[src/rtl/pulse_stretcher_pkg.sv]
// Shared definitions for the pulse stretcher.
//   state_e  : controller states. IDLE=0, HIGH=1, LOW=2; the encoding 3 is
//              illegal and the controller recovers from it to IDLE.
//   ps_max   : larger of two non-negative integers.
//   ps_clog2 : ceiling log2, used to size the counter and pending-count widths.
package pulse_stretcher_pkg;

  typedef enum logic [1:0] {
    ST_IDLE = 2'd0,
    ST_HIGH = 2'd1,
    ST_LOW  = 2'd2
  } state_e;

  function automatic int unsigned ps_max(input int unsigned a, input int unsigned b);
    return (a > b) ? a : b;
  endfunction

  function automatic int unsigned ps_clog2(input int unsigned v);
    int unsigned w;
    w = 0;
    while ((64'd1 << w) < 64'(v)) begin
      w++;
    end
    return w;
  endfunction

endpackage

[src/rtl/pulse_stretcher_edge_detect.sv]
// Registered rising-edge detector.
//   i_clock   : clock, rising edge.
//   i_reset_n : asynchronous active-low reset; clears the history register.
//   i_level   : level to watch.
//   o_rise    : high in any cycle where i_level is high and was low (or in
//               reset) on the previous clock edge.
// A level already high when reset releases reports one rise, because the
// history register comes out of reset at 0.
module pulse_stretcher_edge_detect (
  input  logic i_clock,
  input  logic i_reset_n,
  input  logic i_level,
  output logic o_rise
);

  logic level_q;

  always_ff @(posedge i_clock or negedge i_reset_n) begin
    if (!i_reset_n) begin
      level_q <= 1'b0;
    end else begin
      level_q <= i_level;
    end
  end

  assign o_rise = i_level & ~level_q;

endmodule

[src/rtl/pulse_stretcher.sv]
// Pulse stretcher: each rising edge on i_event produces one o_pulse of
// HIGH_CYCLES cycles, followed by at least LOW_CYCLES low cycles. Edges that
// arrive while a pulse or its gap is running are counted and replayed later.
//   i_clock    : clock, rising edge.
//   i_reset_n  : asynchronous active-low reset.
//   i_event    : event request; each rising edge is one event.
//   o_pulse    : stretched pulse (registered).
//   o_busy     : high while the controller is not idle (registered).
//   o_pending  : number of queued edges not yet started (registered).
//   o_overflow : one-cycle strobe when an edge was dropped on a full queue.
module pulse_stretcher
  import pulse_stretcher_pkg::*;
#(
  parameter int unsigned HIGH_CYCLES = 20,
  parameter int unsigned LOW_CYCLES  = 20,
  parameter int unsigned MAX_PENDING = 7,
  localparam int unsigned PW = ps_clog2(MAX_PENDING + 1)
) (
  input  logic          i_clock,
  input  logic          i_reset_n,
  input  logic          i_event,
  output logic          o_pulse,
  output logic          o_busy,
  output logic [PW-1:0] o_pending,
  output logic          o_overflow
);

  localparam int unsigned CW = ps_clog2(ps_max(HIGH_CYCLES, LOW_CYCLES) + 1);
  localparam logic [CW-1:0] HIGH_LOAD = CW'(HIGH_CYCLES - 1);
  localparam logic [CW-1:0] LOW_LOAD  = CW'(LOW_CYCLES - 1);
  localparam logic [PW-1:0] PEND_MAX  = PW'(MAX_PENDING);

  state_e        state_q, state_d;
  logic [CW-1:0] cnt_q, cnt_d;
  logic [PW-1:0] pend_q, pend_d;
  logic          pulse_q, pulse_d;
  logic          busy_q, busy_d;
  logic          ovf_q, ovf_d;
  logic          evt_rise;

  pulse_stretcher_edge_detect u_edge (
    .i_clock   (i_clock),
    .i_reset_n (i_reset_n),
    .i_level   (i_event),
    .o_rise    (evt_rise)
  );

  always_comb begin
    state_d = state_q;
    cnt_d   = cnt_q;
    pend_d  = pend_q;
    ovf_d   = 1'b0;

    case (state_q)
      ST_IDLE: begin
        pend_d = '0;
        if (evt_rise) begin
          state_d = ST_HIGH;
          cnt_d   = HIGH_LOAD;
        end
      end

      ST_HIGH: begin
        if (cnt_q == '0) begin
          state_d = ST_LOW;
          cnt_d   = LOW_LOAD;
        end else begin
          cnt_d = cnt_q - CW'(1);
        end
        if (evt_rise) begin
          if (pend_q == PEND_MAX) begin
            ovf_d = 1'b1;
          end else begin
            pend_d = pend_q + PW'(1);
          end
        end
      end

      ST_LOW: begin
        if (cnt_q == '0) begin
          // End of gap: a queued edge starts the next pulse and frees its slot
          // before any coincident edge is queued, so a full queue cannot
          // overflow here and the count is net unchanged. With nothing queued
          // a coincident edge starts the pulse directly.
          if (pend_q != '0) begin
            state_d = ST_HIGH;
            cnt_d   = HIGH_LOAD;
            if (!evt_rise) begin
              pend_d = pend_q - PW'(1);
            end
          end else if (evt_rise) begin
            state_d = ST_HIGH;
            cnt_d   = HIGH_LOAD;
          end else begin
            state_d = ST_IDLE;
          end
        end else begin
          cnt_d = cnt_q - CW'(1);
          if (evt_rise) begin
            if (pend_q == PEND_MAX) begin
              ovf_d = 1'b1;
            end else begin
              pend_d = pend_q + PW'(1);
            end
          end
        end
      end

      default: begin
        state_d = ST_IDLE;
        cnt_d   = '0;
        pend_d  = '0;
      end
    endcase

    // Outputs are registered copies of next-state decodes, so they change on
    // the same clock edge as the state.
    pulse_d = (state_d == ST_HIGH);
    busy_d  = (state_d != ST_IDLE);
  end

  always_ff @(posedge i_clock or negedge i_reset_n) begin
    if (!i_reset_n) begin
      state_q <= ST_IDLE;
      cnt_q   <= '0;
      pend_q  <= '0;
      pulse_q <= 1'b0;
      busy_q  <= 1'b0;
      ovf_q   <= 1'b0;
    end else begin
      state_q <= state_d;
      cnt_q   <= cnt_d;
      pend_q  <= pend_d;
      pulse_q <= pulse_d;
      busy_q  <= busy_d;
      ovf_q   <= ovf_d;
    end
  end

  assign o_pulse    = pulse_q;
  assign o_busy     = busy_q;
  assign o_pending  = pend_q;
  assign o_overflow = ovf_q;

endmodule

[config.mk]
export PLATFORM = asap7
export DESIGN_NAME = pulse_stretcher
export DESIGN_NICKNAME = d
export VERILOG_FILES = /design/src/rtl/pulse_stretcher_pkg.sv /design/src/rtl/pulse_stretcher_edge_detect.sv /design/src/rtl/pulse_stretcher.sv
export SDC_FILE = /design/constraint.sdc
export NUM_CORES = 1
export LEC_CHECK = 0
export BUFFER_PORTS_ARGS = -buffer_cell BUFx2_ASAP7_75t_R
export CAP_MARGIN = 20
export CORE_MARGIN = 1.2
export CORE_UTILIZATION = 40
export CORNER = WC
export CTS_CLUSTER_SIZE = 16
export DETAILED_ROUTE_END_ITERATION = 16
export GPL_ROUTABILITY_DRIVEN = 0
export MAX_ROUTING_LAYER = M5
export PLACE_DENSITY = 0.65
export SLEW_MARGIN = 20
export SYNTH_ARGS = -nofsm -noshare
export SYNTH_HDL_FRONTEND = slang
export SYNTH_SLANG_ARGS = --single-unit
export TNS_END_PERCENT = 10
[constraint.sdc]
# times in ps, capacitances in fF
create_clock -name i_clock -period 398 [get_ports i_clock]
set_input_delay 39.8 -clock i_clock [delete_from_list [all_inputs] [get_ports i_clock]]
set_output_delay 39.8 -clock i_clock [all_outputs]
set_load 1 [all_outputs]
==> results of run 1 <==
-- flip-flops by register name, summed over array words and instances, names as in the netlist --
| register | count |
|---|---|
| o_pending | 3 |
| state_q | 2 |
| o_overflow | 1 |
| cnt_q | 5 |
| u_edge.level_q | 1 |
| o_busy | 1 |
-- metal layers --
layer | routed length (um) | global-route usage (%)
M2 | 79 | 9.52
M3 | 115 | 9.44
M4 | 20 | 1.55
M5 | 8 | 1.59
M6 | 0 | -
M7 | 0 | -
-- worst paths after layout --
path | startpoint | end | slack, ps | cells after the start
worst max register to register | cnt_q[4]$_DFF_PN0_ | o_overflow$_DFF_PN0_ | 30 | 4
worst min-delay path | i_event | u_edge.level_q$_DFF_PN0_ | 7 | 2
min in group asynchronous | i_reset_n | o_busy$_DFF_PN0_ | 22 | 3
worst min register to register | o_pending[2]$_DFFE_PN0P_ | o_pending[2]$_DFFE_PN0P_ | 107 | 1
worst max-delay path | cnt_q[4]$_DFF_PN0_ | o_overflow$_DFF_PN0_ | 30 | 4
max in group asynchronous | i_reset_n | state_q[1]$_DFF_PN0_ | 345 | 3
-- power by group --
group	switching, mW	total, mW	internal, mW
Sequential	0.000311	0.0231	0.0228
Combinational	0.00275	0.00452	0.00164
Clock	0.00965	0.0176	0.00792
-- cells in the mapped netlist (all sizes together) --
master	number
AOI221	1
AND4	2
MAJ	1
AND3	4
AO21	6
DFFASRHQN	13
AOI22	2
OAI21	1
NOR2	1
AO32	5
XNOR2	1
OA21	3
TIEHI	1
AOI21	6
OR3	2
AND2	3
OR2	2
XOR2	1
NAND2	7
BUF	8
OA211	1
INV	15
AO221	1
OAI22	1
AND5	2
-- worst max-delay path, delay by kind of cell, from the launching register on --
| family | cells | cell delay (ps) |
|---|---|---|
| simple gates | 4 | 230 |
| flops | 1 | 111 |
-- through the flow --
stage	hold slack, ps	std cells	instance area, um^2	total power, mW	setup WS [ps]
finish	6.62	157	15.2	0.0452	30.3
detailed placement	53.7	150	14.7	0.0279	32.6
CTS	0.654	156	15.1	0.0455	29.7
floorplan	11.6	102	13.1	0.0265	16.6
global placement	52.6	150	14.7	0.0278	37.4
global route	2.96	157	15.2	0.0470	18.5
-- cell families (layout without fill, tap and decap cells) --
family          after synthesis  after routing  synth area share, %
simple gates                 23             23                 20.5
flops                        13             13                 39.1
other cells                   1             13                0.347
xor+xnor                      2              2                 2.55
fa+ha+maj                     1              1                 1.04
buf+inv                      23             38                 11.5
compound gates               27             27                 25.0
-- layout make-up --
class	instances	area [um^2]	area share (%)
multi-input cells	53	6.18	40.7
flip-flops and latches	13	4.93	32.4
repair buffers	19	1.39	9.11
well taps	40	1.17	7.67
inverters	15	0.685	4.51
tie cells	13	0.569	3.74
clock buffers	4	0.292	1.92
==> results by group, run 1 <==
Outcome
  – Status: finished, final reports clean

Route
  – Routed Wire Length: 223 um
  – DRT iter0 DRCs: 30
  – WL/cell: 1.42 um
  – Vias per cell: 5.86
  – DRC violation count after routing: 0
  – DRT Pass-1 Iters: 3
  – Final ANT Viol Nets: 0
  – DR vias: 920

CTS
  – CTS Hold Bufs: 2
  – Clock sink count: 13
  – CTS tree: done
  – Cts repair resizes: 0
  – Num CTS Buffers: 3
  – Worst skew pair latency: 61 ps
  – Clock Path Buffers: 2
  – Clk slew on worst S/H paths: 37 ps
  – Post-CTS Setup Bufs: 0
  – CTS root buf: BUFx2
  – # H-tree levels: 1

Power
  – Leak: 168 nW
  – VDD IR-drop max: 1.40 mV
  – Pwr Density: 2970 nW/um^2

Finish
  – Commonest non-fill, non-tap cells in the layout: BUFx2 (23), INVx1 (14), DFFASRHQNx1 (13), TIEHIx1 (13)
  – Ant. Diodes: 0
  – Fillers: 172
  – Layout net count: ~120
  – Most common cell after layout, fill and taps aside: BUFx2
  – Share of layout cells above drive strength 1: 35.9%
  – Synth-to-layout area growth: 20.7%
  – Fin util: around 50%

Setup path
  – Crit Path Class: flip-flop to flip-flop
  – Critical Path Most Common Cell: AND5x2
  – CP required: about 430 ps
  – Crit-path cells: AND5x2 -> OR3x1 -> NAND2x2 -> AND5x2
  – Setup crit start kind: flip-flop
  – Critical path arrival: 403 ps
  – Worst Path Max Fanout: 7
  – Critical Path Max Stage Delay: 111 ps
  – Worst path slowest cell: DFFASRHQNx1
  – CP endpoint kind: flip-flop

Yosys
  – Yosys warns: 1
  – Synthesized area per cell: ~0.14 um^2
  – Top cell type by total area after synthesis: DFFASRHQNx1
  – Most area-consuming cells after synthesis: DFFASRHQNx1 (39%), AOI21x1 (5.6%), INVx1 (4.9%)
  – #FFs+latches synth: 13
  – Synth Instances: 90
  – Distinct cell type count after synthesis: 30
  – Sequential fraction of the synthesis area: 39.1%
  – Mapped Area: 12.6 um^2
  – Yosys top cell area share: 39.1%

Global route
  – GR Overflow Total: 0
  – Gr usage total: 5.92%
  – Number of global-route vias before repair: approximately 880
  – Pin count of the biggest net entering global routing: 14
  – Global-route wire length before repair: approximately 390 um

STA
  – Worst Skew: 4.82 ps
  – Slew HR: about two thirds
  – Final hold viol count: 0
  – Final period util: 92.4%
  – Achievable Freq: 2720 MHz
  – Fin. max-slew vios: 0
  – Worst slew pin tran: around 110 ps
  – # setup viols final: 0
  – RSZ-0062 raised after global routing: false
  – Setup TNS: 0 ps
  – Post-route minimum period: between 300 and 400 ps

Placement
  – DP HPWL: 179 um
  – Port-buffer cells: 8

Die
  – Placement Rows: 20
  – Initial Utilization: 41.9%
  – I/O Pins: 9
  – Core area: 30.0 um^2
  – Die height: 8.01 um
  – Die footprint: ~64 um^2
  – Die X: 8.01 um

Worst hold path
  – Hold crit path type: input port to flip-flop

Run
  – Max Cap Viol: 0
No activity file was read; power rests on OpenSTA's default activity.
==> run 2, diff against run 1 <==
--- a/config.mk
+++ b/config.mk
@@ -8,13 +8,13 @@
 export BUFFER_PORTS_ARGS = -buffer_cell BUFx2_ASAP7_75t_R
 export CAP_MARGIN = 20
 export CORE_MARGIN = 1.2
-export CORE_UTILIZATION = 40
+export CORE_UTILIZATION = 57
 export CORNER = WC
 export CTS_CLUSTER_SIZE = 16
 export DETAILED_ROUTE_END_ITERATION = 16
 export GPL_ROUTABILITY_DRIVEN = 0
 export MAX_ROUTING_LAYER = M5
-export PLACE_DENSITY = 0.65
+export PLACE_DENSITY = 0.85
 export SLEW_MARGIN = 20
 export SYNTH_ARGS = -nofsm -noshare
 export SYNTH_HDL_FRONTEND = slang
==> results by group, run 2 (same netlist as run 1, synthesis figures left out) <==
Outcome
  – Status: finished, final reports clean

Power
  – Gate power share: approximately a tenth
  – VDD IR-drop max: approximately 1.2 mV
  – Clk network pwr share: 38.8%
  – Leak: 168 nW
  – Flop pwr share: 50.8%
  – Int Power: 32.4 uW
  – Pwr Density: 3030 nW/um^2
  – Net Sw Power: 12.8 uW
  – Sw Share: 28.2%

Placement
  – Worst slack at placement: 31.8 ps
  – Port-buffer cells: 8
  – DP HPWL: between 150 and 200 um
  – Placed cells: between 100 and 150
  – Post-DP Area: 14.4 um^2

Setup path
  – Critical path arrival: approximately 410 ps
  – Crit Path Class: flip-flop to flip-flop
  – CP required: between 400 and 500 ps
  – Worst Path Max Fanout: 7
  – CP endpoint kind: flip-flop
  – Setup crit start kind: flip-flop

STA
  – Worst Skew: 4.52 ps
  – Achievable Freq: 2700 MHz
  – Slew HR: between 60% and 70%
  – Post-route minimum period: 371 ps
  – Fin. max-slew vios: 0
  – RSZ-0062 raised after global routing: false
  – # setup viols final: 0
  – Setup TNS: 0 ps
  – Setup ws final: 26.9 ps
  – Final period util: 93.2%
  – Final hold viol count: 0
  – Worst slew pin tran: a little over 100 ps

Finish
  – Most common cell after layout, fill and taps aside: BUFx2
  – Layout net count: 121
  – Commonest non-fill, non-tap cells in the layout: BUFx2 (23), INVx1 (14), DFFASRHQNx1 (13), TIEHIx1 (13)
  – Finished Cell Area: 15.0 um^2
  – Max reg flops: 5
  – Biggest register: cnt_q
  – FF+latch area: just under 5 um^2
  – Share of layout cells above drive strength 1: 35.9%
  – Multi-input logic area: 6.18 um^2
  – Synth-to-layout area growth: 18.9%
  – Non-Filler Instances: approximately 150
  – Fillers: about 110
  – Ant. Diodes: 0

Route
  – DRT iter0 DRCs: 37
  – Routed Wire Length: 228 um
  – DRT Pass-1 Iters: 2
  – WL M2: 84 um
  – M3 wire length: 112 um
  – Vias per cell: 6.12
  – DR vias: 912
  – DRC violation count after routing: 0
  – M4 routed WL: 25 um
  – WL/cell: 1.53 um
  – Final ANT Viol Nets: 0

Die
  – Placement Rows: 16
  – Die height: 7.10 um
  – I/O Pins: 9
  – Core area: 20.1 um^2
  – Initial Utilization: a little over three fifths
  – Die X: between 7 and 8 um
  – Die footprint: 50.4 um^2

CTS
  – Clk slew on worst S/H paths: 37 ps
  – CTS tree: done
  – Clock sink count: 13
  – Post-CTS Setup Bufs: 0
  – Worst skew pair latency: 62 ps
  – Num CTS Buffers: 3
  – Clock Path Buffers: 2
  – # H-tree levels: 1
  – CTS root buf: BUFx2
  – Cts repair resizes: 0

Global route
  – Global-route wire length before repair: ~380 um
  – Number of global-route vias before repair: 814
  – Pin count of the biggest net entering global routing: 10
  – Gr usage total: 7.88%
  – GR Overflow Total: 0

Run
  – Max Cap Viol: 0

Worst hold path
  – Hold crit path type: input port to flip-flop
## run 2: cell counts in the layout (fill, tap and decap cells not counted)
No cell type changed its count.
## run 2: cell type report
class | instances | share of cell area, %
multi-input combinational | 53 | 41.3
tie | 13 | 3.80
timing repair buffer | 19 | 9.25
inverter | 15 | 4.58
clock buffer | 4 | 1.95
sequential | 13 | 32.9
tap | 32 | 6.23
## run 2: per-stage QoR
stage	util, %	total power [mW]	hold WS [ps]
finish	74.6	0.0454	6.46
global route	74.6	0.0466	3.50
CTS	74.6	0.0455	5.44
detailed placement	71.7	0.0278	53.1
global placement	71.7	0.0278	53.1
floorplan	-	0.0265	11.6
## run 2: final timing paths
check	start	to	slack (ps)	cells past startpoint
worst max-delay path	cnt_q[4]$_DFF_PN0_	o_overflow$_DFF_PN0_	27	4
worst min-delay path	i_event	u_edge.level_q$_DFF_PN0_	6	2
worst max register to register	cnt_q[4]$_DFF_PN0_	o_overflow$_DFF_PN0_	27	4
worst min register to register	o_pending[2]$_DFFE_PN0P_	o_pending[2]$_DFFE_PN0P_	104	1
max in group asynchronous	i_reset_n	o_pending[1]$_DFFE_PN0P_	308	4
min in group asynchronous	i_reset_n	o_busy$_DFF_PN0_	16	3
## run 2: routing by layer
layer  GRT usage (%)  part of all wire [%]  vias up
M1                 -                     -      348
M2              13.9                    37      488
M3              11.7                    49       66
M4              1.75                    11       10
M5              2.22                   2.6        0
M6                 -                     0        0
M7                 -                     0        -
## run 2: power by group through the flow
stage | logic [mW] | clock network, mW | registers (mW)
finish | 0.00469 | 0.0176 | 0.0231
global route | 0.00494 | 0.0186 | 0.0231
CTS | 0.00466 | 0.0178 | 0.0231
detailed placement | 0.00411 | 0 | 0.0237
global placement | 0.00409 | 0 | 0.0237
floorplan | 0.00298 | 0 | 0.0236
## run 2: repair_timing
item	4_1_cts	5_1_grt
hold buffers	4	0
setup endpoints to repair	0	0
endpoints found under the hold margin	14	0
## run 2: critical path, cell delays in order (launching register included)
cell and delay, ps:
DFFASRHQNx1 113, AND5x2 54, OR3x1 80, NAND2x2 34
AND5x2 62
==> run 3, diff against run 2 <==
--- a/config.mk
+++ b/config.mk
@@ -7,6 +7,7 @@
 export LEC_CHECK = 0
 export BUFFER_PORTS_ARGS = -buffer_cell BUFx2_ASAP7_75t_R
 export CAP_MARGIN = 20
+export CORE_ASPECT_RATIO = 1.1
 export CORE_MARGIN = 1.2
 export CORE_UTILIZATION = 57
 export CORNER = WC
==> constraint.sdc (replaced) <==
# times in ps, capacitances in fF
create_clock -name i_clock -period 398 [get_ports i_clock]
set_input_delay 59.7 -clock i_clock [delete_from_list [all_inputs] [get_ports i_clock]]
set_output_delay 59.7 -clock i_clock [all_outputs]
set_load 1 [all_outputs]
==> results by group, run 3 (same netlist as run 1, synthesis figures left out) <==
Setup path
  – Cell family with most CP delay: simple AND/OR/NAND/NOR gates
  – Critical Path Max Stage Delay: 115 ps
  – R2R cell count: 4
  – Worst path slowest cell: DFFASRHQNx1
  – Worst r2r dst: o_overflow$_DFF_PN0_
  – CP endpoint kind: flip-flop
  – Worst Path Max Fanout: 7
  – Reg-to-Reg Start: cnt_q[4]$_DFF_PN0_
  – Flop2flop setup slack: 22 ps
  – Crit-path cells: AND5x2 -> OR3x1 -> NAND2x2 -> AND5x2
  – Critical Path Most Common Cell: AND5x2
  – Crit Path Class: flip-flop to flip-flop
  – Critical path arrival: 411 ps
  – CP required: 433 ps
  – Worst path buffer plus inverter count: 0
  – Setup crit start kind: flip-flop

CTS
  – # H-tree levels: 1
  – CTS Hold Bufs: 1
  – Clock Path Buffers: 2
  – Clock sink count: 13
  – CTS root buf: BUFx2
  – Post-CTS Setup Bufs: 0
  – Clk slew on worst S/H paths: between 30 and 40 ps
  – Worst skew pair latency: 61 ps
  – CTS tree: done
  – Cts repair resizes: 0
  – Num CTS Buffers: 3

Route
  – Routed Wire Length: roughly 220 um
  – Final ANT Viol Nets: 0
  – DRT Pass-1 Iters: 3
  – DRT iter0 DRCs: between 50 and 60
  – Vias per cell: around 6.0
  – WL/cell: around 1.5 um
  – DRC violation count after routing: 0
  – DR vias: 894

Global route
  – GR Overflow Total: 0
  – Global-route wire length before repair: 389 um
  – Gr usage total: 8.09%
  – GR peak layer: M3
  – Routing usage on M3: around 14%
  – M2 Use GR: about an eighth
  – M4 usage: around 1.5%
  – Pin count of the biggest net entering global routing: 14
  – Number of global-route vias before repair: 852

Placement
  – DP HPWL: 181 um
  – Worst slack at placement: around 26 ps
  – Port-buffer cells: 8

STA
  – Final period util: approximately 94%
  – Slew HR: between 60% and 70%
  – # setup viols final: 0
  – RSZ-0062 raised after global routing: false
  – Fin. max-slew vios: 0
  – Setup TNS: 0 ps
  – Final hold viol count: 0
  – Worst Skew: just under 6 ps
  – Setup ws final: 22.1 ps
  – Worst slew pin tran: 108 ps
  – Post-route minimum period: 376 ps
  – Achievable Freq: between 2000 and 3000 MHz

Run
  – Max Cap Viol: 0

Die
  – Core area: 20.3 um^2
  – Die X: 6.88 um
  – Die footprint: approximately 50 um^2
  – I/O Pins: 9
  – Placement Rows: 17
  – Initial Utilization: roughly 62%
  – Die height: 7.33 um

Finish
  – Share of layout cells above drive strength 1: 34.8%
  – Biggest register: cnt_q
  – Fillers: 86
  – Layout net count: 119
  – Ant. Diodes: 0
  – Synth-to-layout area growth: 18.2%
  – Most common cell after layout, fill and taps aside: BUFx2
  – Commonest non-fill, non-tap cells in the layout: BUFx2 (21), INVx1 (14), DFFASRHQNx1 (13), TIEHIx1 (13)
  – Max reg flops: 5

Outcome
  – Status: finished, final reports clean

Power
  – Power, Total: 44.8 uW
  – Pwr Density: 3010 nW/um^2
  – VDD IR-drop max: 1.17 mV
  – Leak: 166 nW

Worst hold path
  – Hold crit path type: input port to async pin
-- run 3: layout make-up --
type	count	area (um^2)	area share (%)
inverter	15	0.685	4.60
clock buffer	4	0.292	1.96
timing repair buffer	17	1.24	8.33
multi-input combinational	53	6.18	41.5
sequential	13	4.93	33.1
tie	13	0.569	3.82
tap	34	0.991	6.66
-- run 3: how the worst max path moves through the flow --
stage / slack [ps] / cells after the start / startpoint / to
CTS: 22 / 4 / cnt_q[4]$_DFF_PN0_ / o_overflow$_DFF_PN0_
global placement: 36 / 4 / cnt_q[4]$_DFF_PN0_ / o_overflow$_DFF_PN0_
global route: 11 / 4 / cnt_q[4]$_DFF_PN0_ / o_overflow$_DFF_PN0_
floorplan: 17 / 6 / cnt_q[1]$_DFF_PN0_ / cnt_q[1]$_DFF_PN0_
detailed placement: 26 / 4 / cnt_q[4]$_DFF_PN0_ / o_overflow$_DFF_PN0_
finish: 22 / 4 / cnt_q[4]$_DFF_PN0_ / o_overflow$_DFF_PN0_
-- run 3: worst register-to-register path, delay by kind of cell (launching register included) --
family | cells | stage delay [ps]
and+or+nand+nor | 4 | 237
DFF | 1 | 115
-- run 3: power breakdown --
group          leakage, nW  internal (mW)  total, mW  switching [mW]
logic                  129        0.00155    0.00440         0.00273
clock network         3.77        0.00792     0.0173         0.00936
registers             32.9         0.0228     0.0231        0.000323
total                  166         0.0322     0.0448          0.0124
-- run 3: layer usage --
layer	up-vias	share of wire [%]	wire, um
M5	0	3.1	7
M2	471	33	73
M7	-	0	0
M1	344	-	-
M6	0	0	0
M3	67	54	122
M4	12	9.4	21
-- run 3: stage by stage --
stage | cell area [um^2] | utilization [%] | hold WS [ps] | cells
CTS | 14.8 | 72.9 | 1.60 | 148
global placement | 14.4 | 71.1 | 72.4 | 143
global route | 14.9 | 73.2 | 18.1 | 149
finish | 14.9 | 73.2 | 19.2 | 149
floorplan | 13.1 | - | 31.5 | 102
detailed placement | 14.4 | 71.1 | 73.3 | 143
